<file path="src/rtl/sram_pkg.sv">
// Shared definitions for the SRAM port multiplexers: platform constants,
// slot phase encoding and the slot-counter width helper.
package sram_pkg;

  localparam int SRAM_DW   = 16;
  localparam int SRAM_AW   = 18;
  localparam int IMEM_BASE = 0;
  localparam int DMEM_BASE = 1;

  typedef enum logic {
    PH_READ  = 1'b0,
    PH_WRITE = 1'b1
  } slot_phase_e;

  // Bits needed to count n states, never less than one.
  function automatic int clog2(input int n);
    int w;
    w = 1;
    while ((1 << w) < n) w++;
    return w;
  endfunction

endpackage

</file>
<file path="src/rtl/sram_slot_counter.sv">
// Frame sequencer: slot counter, run flag gated by i_en at frame start,
// and the registered frame-start strobe.
module sram_slot_counter
  import sram_pkg::*;
#(
  parameter  int NPORTS = 2,
  localparam int SW     = clog2(2 * NPORTS)
) (
  input  logic          clk50,
  input  logic          rst_n,
  input  logic          i_en,
  output logic [SW-1:0] o_slot,
  output slot_phase_e   o_phase,
  output logic          o_active,
  output logic          o_frame_start
);

  localparam logic [SW-1:0] LAST = SW'(2 * NPORTS - 1);

  logic [SW-1:0] slot_q, slot_d;
  logic          running_q, running_d;
  logic          frame_start_q, frame_start_d;
  logic          active;

  always_comb begin
    // NOTE: every signal gets a default before any branch, so no path can leave one unassigned and infer a latch.
    slot_d        = slot_q;
    running_d     = running_q;
    frame_start_d = 1'b0;
    // At slot 0 the enable decides this very edge; elsewhere the frame is committed.
    active        = (slot_q == '0) ? i_en : running_q;
    if (slot_q == '0) begin
      running_d     = i_en;
      frame_start_d = i_en;
    end
    if (active) slot_d = (slot_q == LAST) ? '0 : slot_q + 1'b1;
  end

  // NOTE: sequential state uses non-blocking assignments so every register samples pre-edge values.
  always_ff @(posedge clk50 or negedge rst_n) begin
    if (!rst_n) begin
      slot_q        <= '0;
      running_q     <= 1'b0;
      frame_start_q <= 1'b0;
    end else begin
      slot_q        <= slot_d;
      running_q     <= running_d;
      frame_start_q <= frame_start_d;
    end
  end

  assign o_slot        = slot_q;
  assign o_phase       = slot_phase_e'(slot_q[0]);
  assign o_active      = active;
  assign o_frame_start = frame_start_q;

endmodule

</file>
<file path="src/rtl/sram_port_mux.sv">
// Time-multiplexes NPORTS read/write port pairs onto one asynchronous SRAM:
// each port gets a read slot then a write slot per frame, port 0 first.
module sram_port_mux
  import sram_pkg::*;
#(
  parameter int NPORTS = 2,
  parameter int AW     = 17,
  parameter int RAM_AW = 18,
  parameter int DW     = 16,
  parameter int BASE   = 0
) (
  input  logic                 clk50,
  input  logic                 rst_n,
  input  logic                 i_en,
  input  logic [NPORTS*AW-1:0] i_rd_addr,
  input  logic [NPORTS*AW-1:0] i_wr_addr,
  input  logic [NPORTS*DW-1:0] i_wr_data,
  input  logic [NPORTS-1:0]    i_wr_en,
  output logic [NPORTS*DW-1:0] o_rd_data,
  output logic [NPORTS-1:0]    o_rd_valid,
  output logic                 o_frame_start,
  output logic [RAM_AW-1:0]    ram_addr,
  output logic                 ram_oe,
  output logic                 ram_we,
  output logic [DW-1:0]        ram_dq_out,
  output logic                 ram_dq_oe,
  input  logic [DW-1:0]        ram_dq_in
);

  localparam int SW = clog2(2 * NPORTS);
  localparam int PW = (SW > 1) ? SW - 1 : 1;
  localparam logic [RAM_AW-AW-1:0] BASE_BITS = (RAM_AW - AW)'(BASE);

  logic [SW-1:0] slot;
  slot_phase_e   phase;
  logic          active;
  logic [PW-1:0] port_idx;
  logic [AW-1:0] rd_addr_sel, wr_addr_sel;
  logic [DW-1:0] wr_data_sel;
  logic          wr_en_sel;

  logic [NPORTS*DW-1:0] rd_data_q;
  logic [NPORTS-1:0]    rd_valid_q;
  logic [RAM_AW-1:0]    ram_addr_q;
  logic                 ram_oe_q, ram_we_q, ram_dq_oe_q;
  logic [DW-1:0]        ram_dq_out_q;

  sram_slot_counter #(.NPORTS(NPORTS)) u_slot (
    .clk50         (clk50),
    .rst_n         (rst_n),
    .i_en          (i_en),
    .o_slot        (slot),
    .o_phase       (phase),
    .o_active      (active),
    .o_frame_start (o_frame_start)
  );

  assign port_idx    = PW'(slot >> 1);
  assign rd_addr_sel = i_rd_addr[port_idx*AW +: AW];
  assign wr_addr_sel = i_wr_addr[port_idx*AW +: AW];
  assign wr_data_sel = i_wr_data[port_idx*DW +: DW];
  assign wr_en_sel   = i_wr_en[port_idx];

  always_ff @(posedge clk50 or negedge rst_n) begin
    if (!rst_n) begin
      rd_data_q    <= '0;
      rd_valid_q   <= '0;
      ram_addr_q   <= '0;
      ram_oe_q     <= 1'b0;
      ram_we_q     <= 1'b0;
      ram_dq_oe_q  <= 1'b0;
      ram_dq_out_q <= '0;
    end else begin
      rd_valid_q <= '0;
      if (!active) begin
        // Idle bus keeps its last address so the pads do not toggle.
        ram_oe_q    <= 1'b0;
        ram_we_q    <= 1'b0;
        ram_dq_oe_q <= 1'b0;
      end else if (phase == PH_READ) begin
        ram_addr_q  <= {BASE_BITS, rd_addr_sel};
        ram_oe_q    <= 1'b1;
        ram_we_q    <= 1'b0;
        ram_dq_oe_q <= 1'b0;
      end else begin
        // Data from the read issued one cycle earlier is on the pads now.
        rd_data_q[port_idx*DW +: DW] <= ram_dq_in;
        rd_valid_q[port_idx]         <= 1'b1;
        ram_addr_q                   <= {BASE_BITS, wr_addr_sel};
        ram_oe_q                     <= 1'b0;
        ram_we_q                     <= wr_en_sel;
        ram_dq_oe_q                  <= wr_en_sel;
        if (wr_en_sel) ram_dq_out_q <= wr_data_sel;
      end
    end
  end

  assign o_rd_data  = rd_data_q;
  assign o_rd_valid = rd_valid_q;
  assign ram_addr   = ram_addr_q;
  assign ram_oe     = ram_oe_q;
  assign ram_we     = ram_we_q;
  assign ram_dq_oe  = ram_dq_oe_q;
  assign ram_dq_out = ram_dq_out_q;

endmodule
</file>
<file path="config.mk">
export PLATFORM = asap7
export DESIGN_NAME = sram_port_mux
export DESIGN_NICKNAME = d
export VERILOG_FILES = /design/src/rtl/sram_pkg.sv /design/src/rtl/sram_slot_counter.sv /design/src/rtl/sram_port_mux.sv
export SDC_FILE = /design/constraint.sdc
export NUM_CORES = 1
export LEC_CHECK = 0
export ABC_CLOCK_PERIOD_IN_PS = 400
export BUFFER_PORTS_ARGS = -buffer_cell BUFx2_ASAP7_75t_R
export CAP_MARGIN = 20
export CORE_ASPECT_RATIO = 0.5
export CORE_UTILIZATION = 40
export CORNER = TC
export DETAILED_ROUTE_END_ITERATION = 6
export GPL_TIMING_DRIVEN = 0
export PLACE_DENSITY = 0.69
export SYNTH_ARGS = -nofsm -noshare
export SYNTH_HDL_FRONTEND = slang
export SYNTH_HIERARCHICAL = 1
export SYNTH_MINIMUM_KEEP_SIZE = 0
export SYNTH_SLANG_ARGS = --single-unit
</file>
<file path="constraint.sdc">
# times in ps, capacitances in fF
create_clock -name clk50 -period 400 [get_ports clk50]
set_input_delay 60 -clock clk50 [delete_from_list [all_inputs] [get_ports clk50]]
set_output_delay 60 -clock clk50 [all_outputs]
set_load 10 [all_outputs]
</file>
# After elaboration in Yosys (flattened, before gate mapping)
# Cells that the tools add are included.
[classes]
div_mod_pow = 0
n_reduce_logical = 4
n_lt_le_gt_ge = 2
eq_ne = 1
mux = 15
multipliers = 1
bitwise_logic = 0
addsub = 2
shifts = 5
[ops]
columns = ["operator", "count"]
rows = [
  ["$shiftx 34x7->17", 2],
  ["$neg 5->34", 1],
  ["$shift 16x34->32 const A", 1],
  ["$shiftx 16x34->32", 1],
  ["$bwmux 32", 1],
  ["$shiftx 32x6->16", 1],
  ["$mux 17", 1],
  ["$mux 1", 9],
  ["$mul 1x5->6 const B", 1],
  ["$mux 2", 3],
  ["$reduce_and 3->1", 1],
  ["$add 2x1->2 const B", 1],
  ["$eq 2x2->1 const B", 1],
  ["$logic_not 2->1", 1],
  ["$lt 1x2->1 const B", 1],
  ["$reduce_and 2->1", 1],
  ["$demux 1 s1", 1],
  ["$ge 1x1->1 const B", 1],
  ["$logic_and 1x1->1", 1],
]
[word_totals]
wordCells = 39
memories = 0
ramBits = 0
regBits = 74
output_inout_bits = 72
rom_bits = 0
latch_bits = 0

# Logic depth before layout (Yosys ltp)
# Gate-level depths: netlist (run 1).
[depth]
depth_word = 6
ltp_mapped = 8
ltp_nobuf = 7

# Hierarchy
# Netlist (run 1), hierarchy kept.
[by_module_without_submodules]
columns = ["module", "cells_each", "instances", "area_each_um2"]
rows = [
  ["sram_port_mux", 387, 1, 52.619],
  ["sram_slot_counter", 19, 1, 3.033],
]

# Worst setup path after synthesis (run 1)
# Ideal clock, no wire load.
[synth_path]
path_kind = "reg2reg"
start = "reg u_slot.slot_q[0] (netlist: u_slot/o_slot[0])"
end = "reg rd_data_q[14] (netlist: o_rd_data[14])"
setup_time_ps = 20.0
slack_ps = 112.7
arrival_time_ps = 267.3
path_stages_with_launch = 9
cell_sequence = "DFFASRHQNx1 > NAND2x1 > NAND2x1 > OA21x2 > AND2x4 > AND2x4 > BUFx6f > BUFx3 > OA21x2"
[synth_via]
elab_chain_cells = 3
[synth_rtl]
columns = ["element", "line_no", "rtl"]
rows = [
  ["from (decl)", "sram_slot_counter.sv:20", "logic [SW-1:0] slot_q, slot_d;"],
  ["from (signal assigned)", "sram_slot_counter.sv:46", "slot_q <= slot_d;"],
  ["$logic_not 2->1", "sram_slot_counter.sv:31", "active = (slot_q == '0) ? i_en : running_q;"],
  ["$mux 1", "--", ""],
  ["named net active", "sram_port_mux.sv:36", "logic active;"],
  ["$reduce_and 2->1 (no source line)", "--", ""],
  ["to (signal, indexed assignment)", "sram_port_mux.sv:87", "rd_data_q[port_idx*DW +: DW] <= ram_dq_in;"],
  ["to (decl)", "sram_port_mux.sv:42", "logic [NPORTS*DW-1:0] rd_data_q;"],
]
# The timed path passes the listed nets, and every way through them passes these cells.
# A chain may end at the register's enable or synchronous reset.

# Final worst setup path (run 1)
# Same ends and word-level chain as after synthesis.

==> key figures, run 1 <==
Clock tree
  – Worst skew pair latency: ~64 ps
  – Root Driver: BUFx4
  – Post-CTS Hold Buffers: 0
  – Cells resized by post-CTS repair: 0
  – Clk sinks: 73
  – Clk pin slew, worst setup/hold paths: 25 ps
  – H-tree depth: 3
  – CTS tree: done
  – Setup Fix Bufs, Post-CTS: 0
  – Longest Clk Path Bufs: 2
  – CTS buffer count: 9

Setup path
  – Kind of critical path: flop to flop
  – Crit end category: flop
  – Cell Chain, Critical Path: NAND2x1, NAND2x1, OA21x2, AND2x4, AND2x4, BUFx6f, BUFx3, OA21x2
  – Worst path slowest cell: DFFASRHQNx1
  – Reg2Reg Setup Slack: roughly 80 ps
  – CP Max Fanout: 10
  – CP Data Arrival Time: 367 ps
  – CP startpoint: u_slot/o_slot[0]$_DFFE_PN0P_
  – Largest stage delay, worst path: between 80 and 90 ps
  – WP data required: 447 ps
  – CP Launch Type: flop
  – Worst reg2reg startpoint: u_slot/o_slot[0]$_DFFE_PN0P_

GRT
  – Tot GR Track Use: 0.0894
  – GRT M2 Usage: 0.185
  – M3 Usage GRT: 0.161
  – Largest net degree at the start of global routing: 29
  – Global-route track usage on M4: 0.0406
  – Total gr overflow: 0
  – Vias in the first global route: about 4,500
  – Global-route wire length before repair: 2160 um
  – Busiest grt layer: M2

Drt
  – Final wirelength: 1410 um
  – Pre-antenna DRT Iters: 3
  – Routed Antenna Nets: 0
  – Vias/cell: just over 6
  – Post-DR wirelength/cell: 1.89 um
  – DRC violations left: 0
  – DRT iter0 DRCs: just under 100
  – Via count: between 4,000 and 5,000

Place
  – I/O Buffers: approximately 190
  – DP HPWL: about 1100 um
  – Pre-CTS setup slack: just under 90 ps
  – Routability cong.: between 0.5 and 0.6

Synth
  – Mapped Area: between 50 and 60 um2
  – Syn. warnings: 33
  – Mapped Cells: between 400 and 500
  – Mean Syn Cell Area: ~0.14 um2

STA
  – Setup_tns: 0 ps
  – Endpoints failing setup: 0
  – Final Cycle Share: 0.801
  – Final Max Tran Viols: 0
  – Fmax: between 3000 and 4000 MHz
  – Fin Hold WS: ~4.8 ps
  – Final worst-path setup slack: approximately 80 ps
  – Hold Vio Cnt, Final: 0
  – Clock skew: roughly 4.4 ps
  – RSZ-0062 raised after global routing: false
  – Worst-Margin Slew: roughly 95 ps
  – Relative slew slack: 0.703
  – Crit path time final: 320 ps

Floorplan
  – Initial Util: 0.413
  – Die area: approximately 190 um2
  – Io pins: about 190
  – Rows: 30
  – Die H: roughly 10 um
  – Core ar.: roughly 130 um2
  – Chip width: between 15 and 20 um

Status
  – Status: complete, no violations

Power and ir drop
  – Total power: between 1.5 and 2 mW
  – Worst vdd ir: a little under 10 mV
  – P_leak: around 52 nW
  – PwrDens: around 22,000 nW/um2

Final layout
  – ANT cells: 0
  – Layout area overhead: 38.5%
  – Nets: 801
  – Layout cell share with drive strength beyond 1: 0.436
  – Commonest non-fill, non-tap cell in the layout: BUFx2
  – Most frequent cells in the layout: BUFx2, AO21x1, INVx1

Flow run
  – Max-cap violation count: 0

Min path
  – Hold WC Path Type: input port to asynchronous set/reset pin
==> critical path, delay by kind of cell (launching register included) <==
family | cells | cell delay, ps
AOI/OAI and AO/OA | 2 | 61
and+or+nand+nor | 4 | 97
buffers and inverters | 2 | 53
DFF | 1 | 88
==> registers in the layout, summed over array words and instances, names as in the netlist <==
name / flops
ram_dq_out: 16
ram_addr: 17
u_slot/o_frame_start: 1
u_slot/running_q: 1
ram_oe: 1
o_rd_data: 32
o_rd_valid: 2
ram_dq_oe: 1
u_slot/o_slot: 2
==> per-stage QoR <==
stage                util  instances  instance area [um2]
global placement    0.552        727                 74.4
finish              0.572        745                 77.0
floorplan               -        476                 58.7
detailed placement  0.557        729                 75.0
CTS                 0.572        745                 77.0
global route        0.572        745                 77.0
==> layer usage <==
layer | share of wire | wire [um]
M5 | 0.11 | 152
M3 | 0.44 | 615
M7 | 0 | 0
M4 | 0.092 | 130
M2 | 0.36 | 508
M6 | 0 | 0
==> report_power, final <==
part | internal, mW | switching, mW | total (mW)
clock network | 0.0695 | 0.0822 | 0.152
logic | 0.409 | 0.724 | 1.13
registers | 0.377 | 0.0620 | 0.439
==> cell type report <==
| type | instances | area [um2] |
|---|---|---|
| timing repair buffer | 193 | 14.6 |
| buffer | 27 | 2.41 |
| multi-input combinational | 224 | 21.9 |
| fill | 827 | 57.7 |
| tap | 60 | 1.75 |
| tie | 74 | 3.24 |
| clock inverter | 4 | 0.598 |
| clock buffer | 12 | 1.40 |
| inverter | 78 | 3.51 |
| sequential | 73 | 27.7 |
==> final timing paths <==
check                                            endpoint  depth (start not counted)
setup / recovery                o_rd_data[14]$_DFFE_PN0P_                          8
hold / removal                  ram_dq_out[0]$_DFFE_PN0P_                          1
setup reg to reg                o_rd_data[14]$_DFFE_PN0P_                          8
hold reg to reg                 o_rd_data[14]$_DFFE_PN0P_                          2
max in group asynchronous        o_rd_data[4]$_DFFE_PN0P_                          3
min in group clk50         u_slot/o_frame_start$_DFF_PN0_                          2
No activity file was read; power rests on OpenSTA's default activity.
==> inputs of run 2 (changes only) <==
Settings changed: ABC_CLOCK_PERIOD_IN_PS 400 to 320.
Clock period 400 ps to 320 ps, I/O delays scaled along.
==> run 2 against run 1 <==
Clock skew increased by 0.30 ps; non-clock buffer count grew 18; cell area is 1.8% higher; largest power group unchanged; critical path depth up 1; utilization increased by 1.0 points; clock-buffer cell count unchanged.
==> key figures, run 2 (synthesis gave the netlist of run 1 again) <==
Power and ir drop
  – PwrDens: ~28,000 nW/um2
  – P_leak: 53.4 nW
  – Total power: 2.17 mW
  – Worst vdd ir: ~12 mV

Setup path
  – CP Max Fanout: 10
  – Worst reg2reg startpoint: u_slot/o_slot[0]$_DFFE_PN0P_
  – Largest stage delay, worst path: around 61 ps
  – CP Buf/Inv Count: 3
  – Cell family with most CP delay: simple AND/OR/NAND/NOR gates
  – Crit end category: flop
  – WP data required: 367 ps
  – CP Launch Type: flop
  – Cell Chain, Critical Path: BUFx6f, NAND2x1, NAND2x1, OA21x2, AND2x4, AND2x4, BUFx6f, BUFx3, OA21x2
  – Kind of critical path: flop to flop
  – CP startpoint: u_slot/o_slot[0]$_DFFE_PN0P_
  – CP Data Arrival Time: roughly 350 ps
  – Worst path slowest cell: DFFASRHQNx1

STA
  – Fmax: about 3300 MHz
  – Final Cycle Share: 0.954
  – RSZ-0062 raised after global routing: false
  – Hold Vio Cnt, Final: 0
  – Relative slew slack: 0.702
  – Final Max Tran Viols: 0
  – Setup_tns: 0 ps
  – Worst-Margin Slew: roughly 95 ps
  – Crit path time final: just over 300 ps
  – Endpoints failing setup: 0
  – Fin Hold WS: 3.67 ps
  – Clock skew: approximately 4.7 ps

Clock tree
  – Cells resized by post-CTS repair: 0
  – Worst skew pair latency: roughly 64 ps
  – CTS tree: done
  – Longest Clk Path Bufs: 2
  – Clk pin slew, worst setup/hold paths: about 25 ps
  – Clk sinks: 73
  – Root Driver: BUFx4
  – CTS buffer count: 9
  – H-tree depth: 3

Place
  – Placed inst area: roughly 75 um2
  – DP HPWL: approximately 1100 um
  – I/O Buffers: approximately 190
  – Routability cong.: 0.557

Final layout
  – Layout area overhead: 41.1%
  – Most frequent cells in the layout: BUFx2, AO21x1, INVx1
  – FILL cells: between 800 and 900
  – Largest register FFs: 32
  – Commonest non-fill, non-tap cell in the layout: BUFx2
  – Layout cell share with drive strength beyond 1: 0.451
  – Final instance area: a little under 80 um2
  – Nets: about 820
  – ANT cells: 0

Floorplan
  – Initial Util: 0.413
  – Rows: 30
  – Die H: 10.3 um
  – Die area: between 150 and 200 um2
  – Core ar.: 135 um2
  – Io pins: ~190
  – Chip width: roughly 19 um

GRT
  – Total gr overflow: 0
  – Vias in the first global route: ~4,500
  – Tot GR Track Use: 0.0897
  – Global-route wire length before repair: between 2000 and 2500 um
  – Largest net degree at the start of global routing: 29

Drt
  – Final wirelength: ~1400 um
  – Routed Antenna Nets: 0
  – DRT iter0 DRCs: 70
  – DRC violations left: 0
  – Post-DR wirelength/cell: between 1.5 and 2 um
  – Vias/cell: between 6 and 7
  – Via count: between 4,000 and 5,000
  – Pre-antenna DRT Iters: 4

Flow run
  – Max-cap violation count: 0

Min path
  – Hold WC Path Type: input port to flop
  – HP Start: ram_dq_in[6]

Status
  – Status: complete, no violations
[run 2: cell types whose count changed in the layout (fill, tap and decap cells not counted)]
| cell | delta |
|---|---|
| BUFx6f | +1 |
| BUFx3 | +2 |
| BUFx2 | +15 |
[run 2: power by group]
group          internal [mW]  switching (mW)  total (mW)
logic                  0.523           0.915        1.44
clock network         0.0869           0.103       0.190
registers              0.471          0.0714       0.542
[run 2: per-layer routing]
layer	up-vias	track usage	share of wire	routed length, um
M7	-	0	0	0
M6	0	0	0	0
M5	0	0.0580	0.10	143
M4	146	0.0396	0.093	132
M3	297	0.162	0.45	633
M2	2433	0.187	0.36	511
M1	1811	-	-	-
[run 2: repair_timing]
item	4_1_cts	5_1_grt
endpoints found under the hold margin	20	20
endpoints found under the setup margin	0	21
hold buffers	2	13
setup buffers	0	3
[run 2: final timing paths]
kind                                        endpoint  slack, ps  depth (start not counted)
min in group asynchronous  ram_dq_out[0]$_DFFE_PN0P_          7                          2
max in group asynchronous   o_rd_data[4]$_DFFE_PN0P_        203                          4
setup reg to reg           o_rd_data[14]$_DFFE_PN0P_         15                          9
setup / recovery           o_rd_data[14]$_DFFE_PN0P_         15                          9
hold / removal              o_rd_data[6]$_DFFE_PN0P_          4                          2
hold reg to reg            o_rd_data[14]$_DFFE_PN0P_         73                          2
[run 2: area by class of cell]
class | instances | area [um2] | area share
tie | 74 | 3.24 | 0.0413
buffer | 27 | 2.41 | 0.0307
timing repair buffer | 211 | 16.0 | 0.204
clock inverter | 4 | 0.598 | 0.00762
multi-input combinational | 224 | 21.9 | 0.279
clock buffer | 12 | 1.40 | 0.0179
inverter | 78 | 3.51 | 0.0448
tap | 60 | 1.75 | 0.0223
sequential | 73 | 27.7 | 0.353
[run 2: through the flow]
stage                     setup slack (ps)  std cells  utilization
after floorplan                       32.7        476            -
after global placement                9.48        727        0.552
after detailed placement              7.35        729        0.557
after CTS                            0.445        747        0.573
after global routing                  7.70        763        0.582
final                                 14.7        763        0.582
==> inputs of run 3 (changes only) <==
Settings changed: ABC_CLOCK_PERIOD_IN_PS 320 to 250, PLACE_DENSITY 0.69 to 0.72.
Clock period 320 ps to 250 ps, I/O delays scaled along.
==> run 3 against run 2 <==
The run now ends with setup timing unresolved; power grew 40%; register-to-register slack lost 42 ps; wire length is 7.5% higher; sequential power up 30%; die area is the same; maximum frequency is 10% higher; first-iteration DRC count rose by 54%; critical path depth is 1 higher; non-clock buffer count grew 31; worst hold slack got worse by 2.9 ps; combinational power up 47%; critical endpoint is now o_rd_data[0]$_DFFE_PN0P_; largest cell class unchanged.
==> key figures, run 3 (synthesis gave the netlist of run 1 again) <==
STA
  – Relative slew slack: 0.648
  – RSZ-0062 raised after global routing: true
  – Endpoints failing setup: 66
  – Final Cycle Share: 1.11
  – Crit path time final: 277 ps
  – Fmax: 3610 MHz
  – Clock skew: roughly 4.6 ps
  – Hold Vio Cnt, Final: 0
  – Final worst-path setup slack: -27.1 ps
  – Worst-Margin Slew: between 100 and 150 ps
  – Final Max Tran Viols: 0

Final layout
  – Layout cell share with drive strength beyond 1: 0.514
  – Fin util: 0.627
  – Final instance area: around 84 um2
  – Commonest non-fill, non-tap cell in the layout: BUFx2
  – Reg area: 27.7 um2
  – Largest register FFs: 32
  – ANT cells: 0
  – Layout area overhead: 52.0%
  – Multi-input gate area: ~23 um2
  – Most frequent cells in the layout: BUFx2, AO21x1, INVx1, DFFASRHQNx1, TIEHIx1
  – FILL cells: around 780
  – Nets: between 800 and 900
  – Final Instance Count excl. Fillers: 794

Setup path
  – Kind of critical path: flop to flop
  – Crit end category: flop
  – Cell family with most CP delay: simple AND/OR/NAND/NOR gates
  – Worst path slowest cell: DFFASRHQNx1
  – WP data required: between 200 and 300 ps
  – CP Buf/Inv Count: 3
  – Largest stage delay, worst path: around 64 ps
  – CP Launch Type: flop
  – Cell Chain, Critical Path: BUFx6f, NAND2x2, NAND2x1, OA21x2, AND2x4, AND2x4, BUFx6f, BUFx3, NOR2x1, AO21x1
  – CP Data Arrival Time: between 300 and 400 ps
  – CP Max Fanout: 6

GRT
  – Global-route wire length before repair: 2340 um
  – Largest net degree at the start of global routing: 27
  – Vias in the first global route: a little under 5,000
  – GRT M2 Usage: 0.199
  – Global-route track usage on M4: 0.0381
  – M3 Usage GRT: 0.178
  – Busiest grt layer: M2
  – Total gr overflow: 0
  – Tot GR Track Use: 0.0957

Drt
  – Post-DR wirelength/cell: approximately 1.9 um
  – Pre-antenna DRT Iters: 4
  – M4 routed WL: roughly 150 um
  – DRC violations left: 0
  – M3 wire len: between 600 and 700 um
  – Routed Antenna Nets: 0
  – DRT iter0 DRCs: between 100 and 150
  – Post-route M2 wirelength: 524 um
  – Final wirelength: ~1500 um
  – Vias/cell: about 6.2
  – Via count: roughly 5,000

Floorplan
  – Die H: 10.3 um
  – Chip width: roughly 19 um
  – Core ar.: between 100 and 150 um2
  – Initial Util: 0.413
  – Io pins: just under 200
  – Rows: 30
  – Die area: between 150 and 200 um2

Place
  – Dpl cells: 729
  – I/O Buffers: ~190
  – Placed inst area: 75.3 um2
  – DP HPWL: roughly 1100 um
  – Routability cong.: between 0.5 and 0.6

Power and ir drop
  – PwrDens: 35,900 nW/um2
  – Worst vdd ir: approximately 16 mV
  – P_leak: about 65 nW

Min path
  – Hold WC Path Type: input port to asynchronous set/reset pin

Status
  – Failing checks: setup timing
  – Status: complete, but fails checks

Clock tree
  – Clk pin slew, worst setup/hold paths: about 26 ps
  – Longest Clk Path Bufs: 2
  – H-tree depth: 3
  – Worst skew pair latency: ~64 ps
  – CTS tree: done
  – Clk sinks: 73
  – CTS buffer count: 9
  – Root Driver: BUFx4

Flow run
  – Max-cap violation count: 0
[run 3: worst register-to-register path: cells and delay by family (launching register included)]
family	cells	stage delay, ps
and+or+nand+nor	5	83
buffers and inverters	3	71
DFF	1	64
AOI/OAI and AO/OA	2	42
[run 3: per-layer routing]
layer | up-vias | part of all wire
M1 | 1873 | -
M3 | 336 | 0.46
M7 | - | 0
M4 | 155 | 0.098
M2 | 2554 | 0.34
M6 | 0 | 0
M5 | 0 | 0.10
[run 3: power breakdown]
group          internal (mW)  switching [mW]  leakage [nW]
registers              0.603           0.102          12.7
clock network         0.0808           0.133          1.76
logic                  0.869            1.25          50.8
total                   1.55            1.48          65.3
[run 3: worst paths after layout]
path	startpoint	end	slack (ps)	cells past startpoint
max	u_slot/o_slot[1]$_DFFE_PN0P_	o_rd_data[0]$_DFFE_PN0P_	-27	10
max reg2reg	u_slot/o_slot[1]$_DFFE_PN0P_	o_rd_data[0]$_DFFE_PN0P_	-27	10
max in group asynchronous	rst_n	o_rd_data[6]$_DFFE_PN0P_	134	4
min	rst_n	ram_dq_out[4]$_DFFE_PN0P_	0.8	2
min reg2reg	o_rd_data[22]$_DFFE_PN0P_	o_rd_data[22]$_DFFE_PN0P_	73	2
min in group clk50	i_en	u_slot/o_frame_start$_DFF_PN0_	8	3
[run 3: cell type report]
cell class,count,share of cell area
tap,60,0.0207
buffer,25,0.0400
timing repair buffer,244,0.241
clock inverter,6,0.00621
inverter,78,0.0425
clock buffer,10,0.0117
sequential,73,0.328
multi-input combinational,224,0.272
tie,74,0.0383
[run 3: timing repair]
action                     CTS  global route
hold buffers                24             0
cloned                       4             1
hold endpoints to repair    60             0
resized for setup           44            35
setup endpoints to repair   68            67
pin swaps                   15            20
setup buffers               18             4
[run 3: metrics by stage]
| step | power, mW | TNS, ps | worst slack [ps] | hold slack (ps) |
|---|---|---|---|---|
| final | 3.04 | -1232 | -27.1 | 0.791 |
| after global routing | 3.13 | -1514 | -32.9 | 0.497 |
| after CTS | 2.94 | -749 | -21.5 | 3.57 |
| after detailed placement | 2.54 | -2481 | -56.5 | 60.1 |
| after global placement | 2.53 | -2472 | -60.9 | 61.9 |
| after floorplan | 2.19 | -1338 | -34.8 | 16.3 |
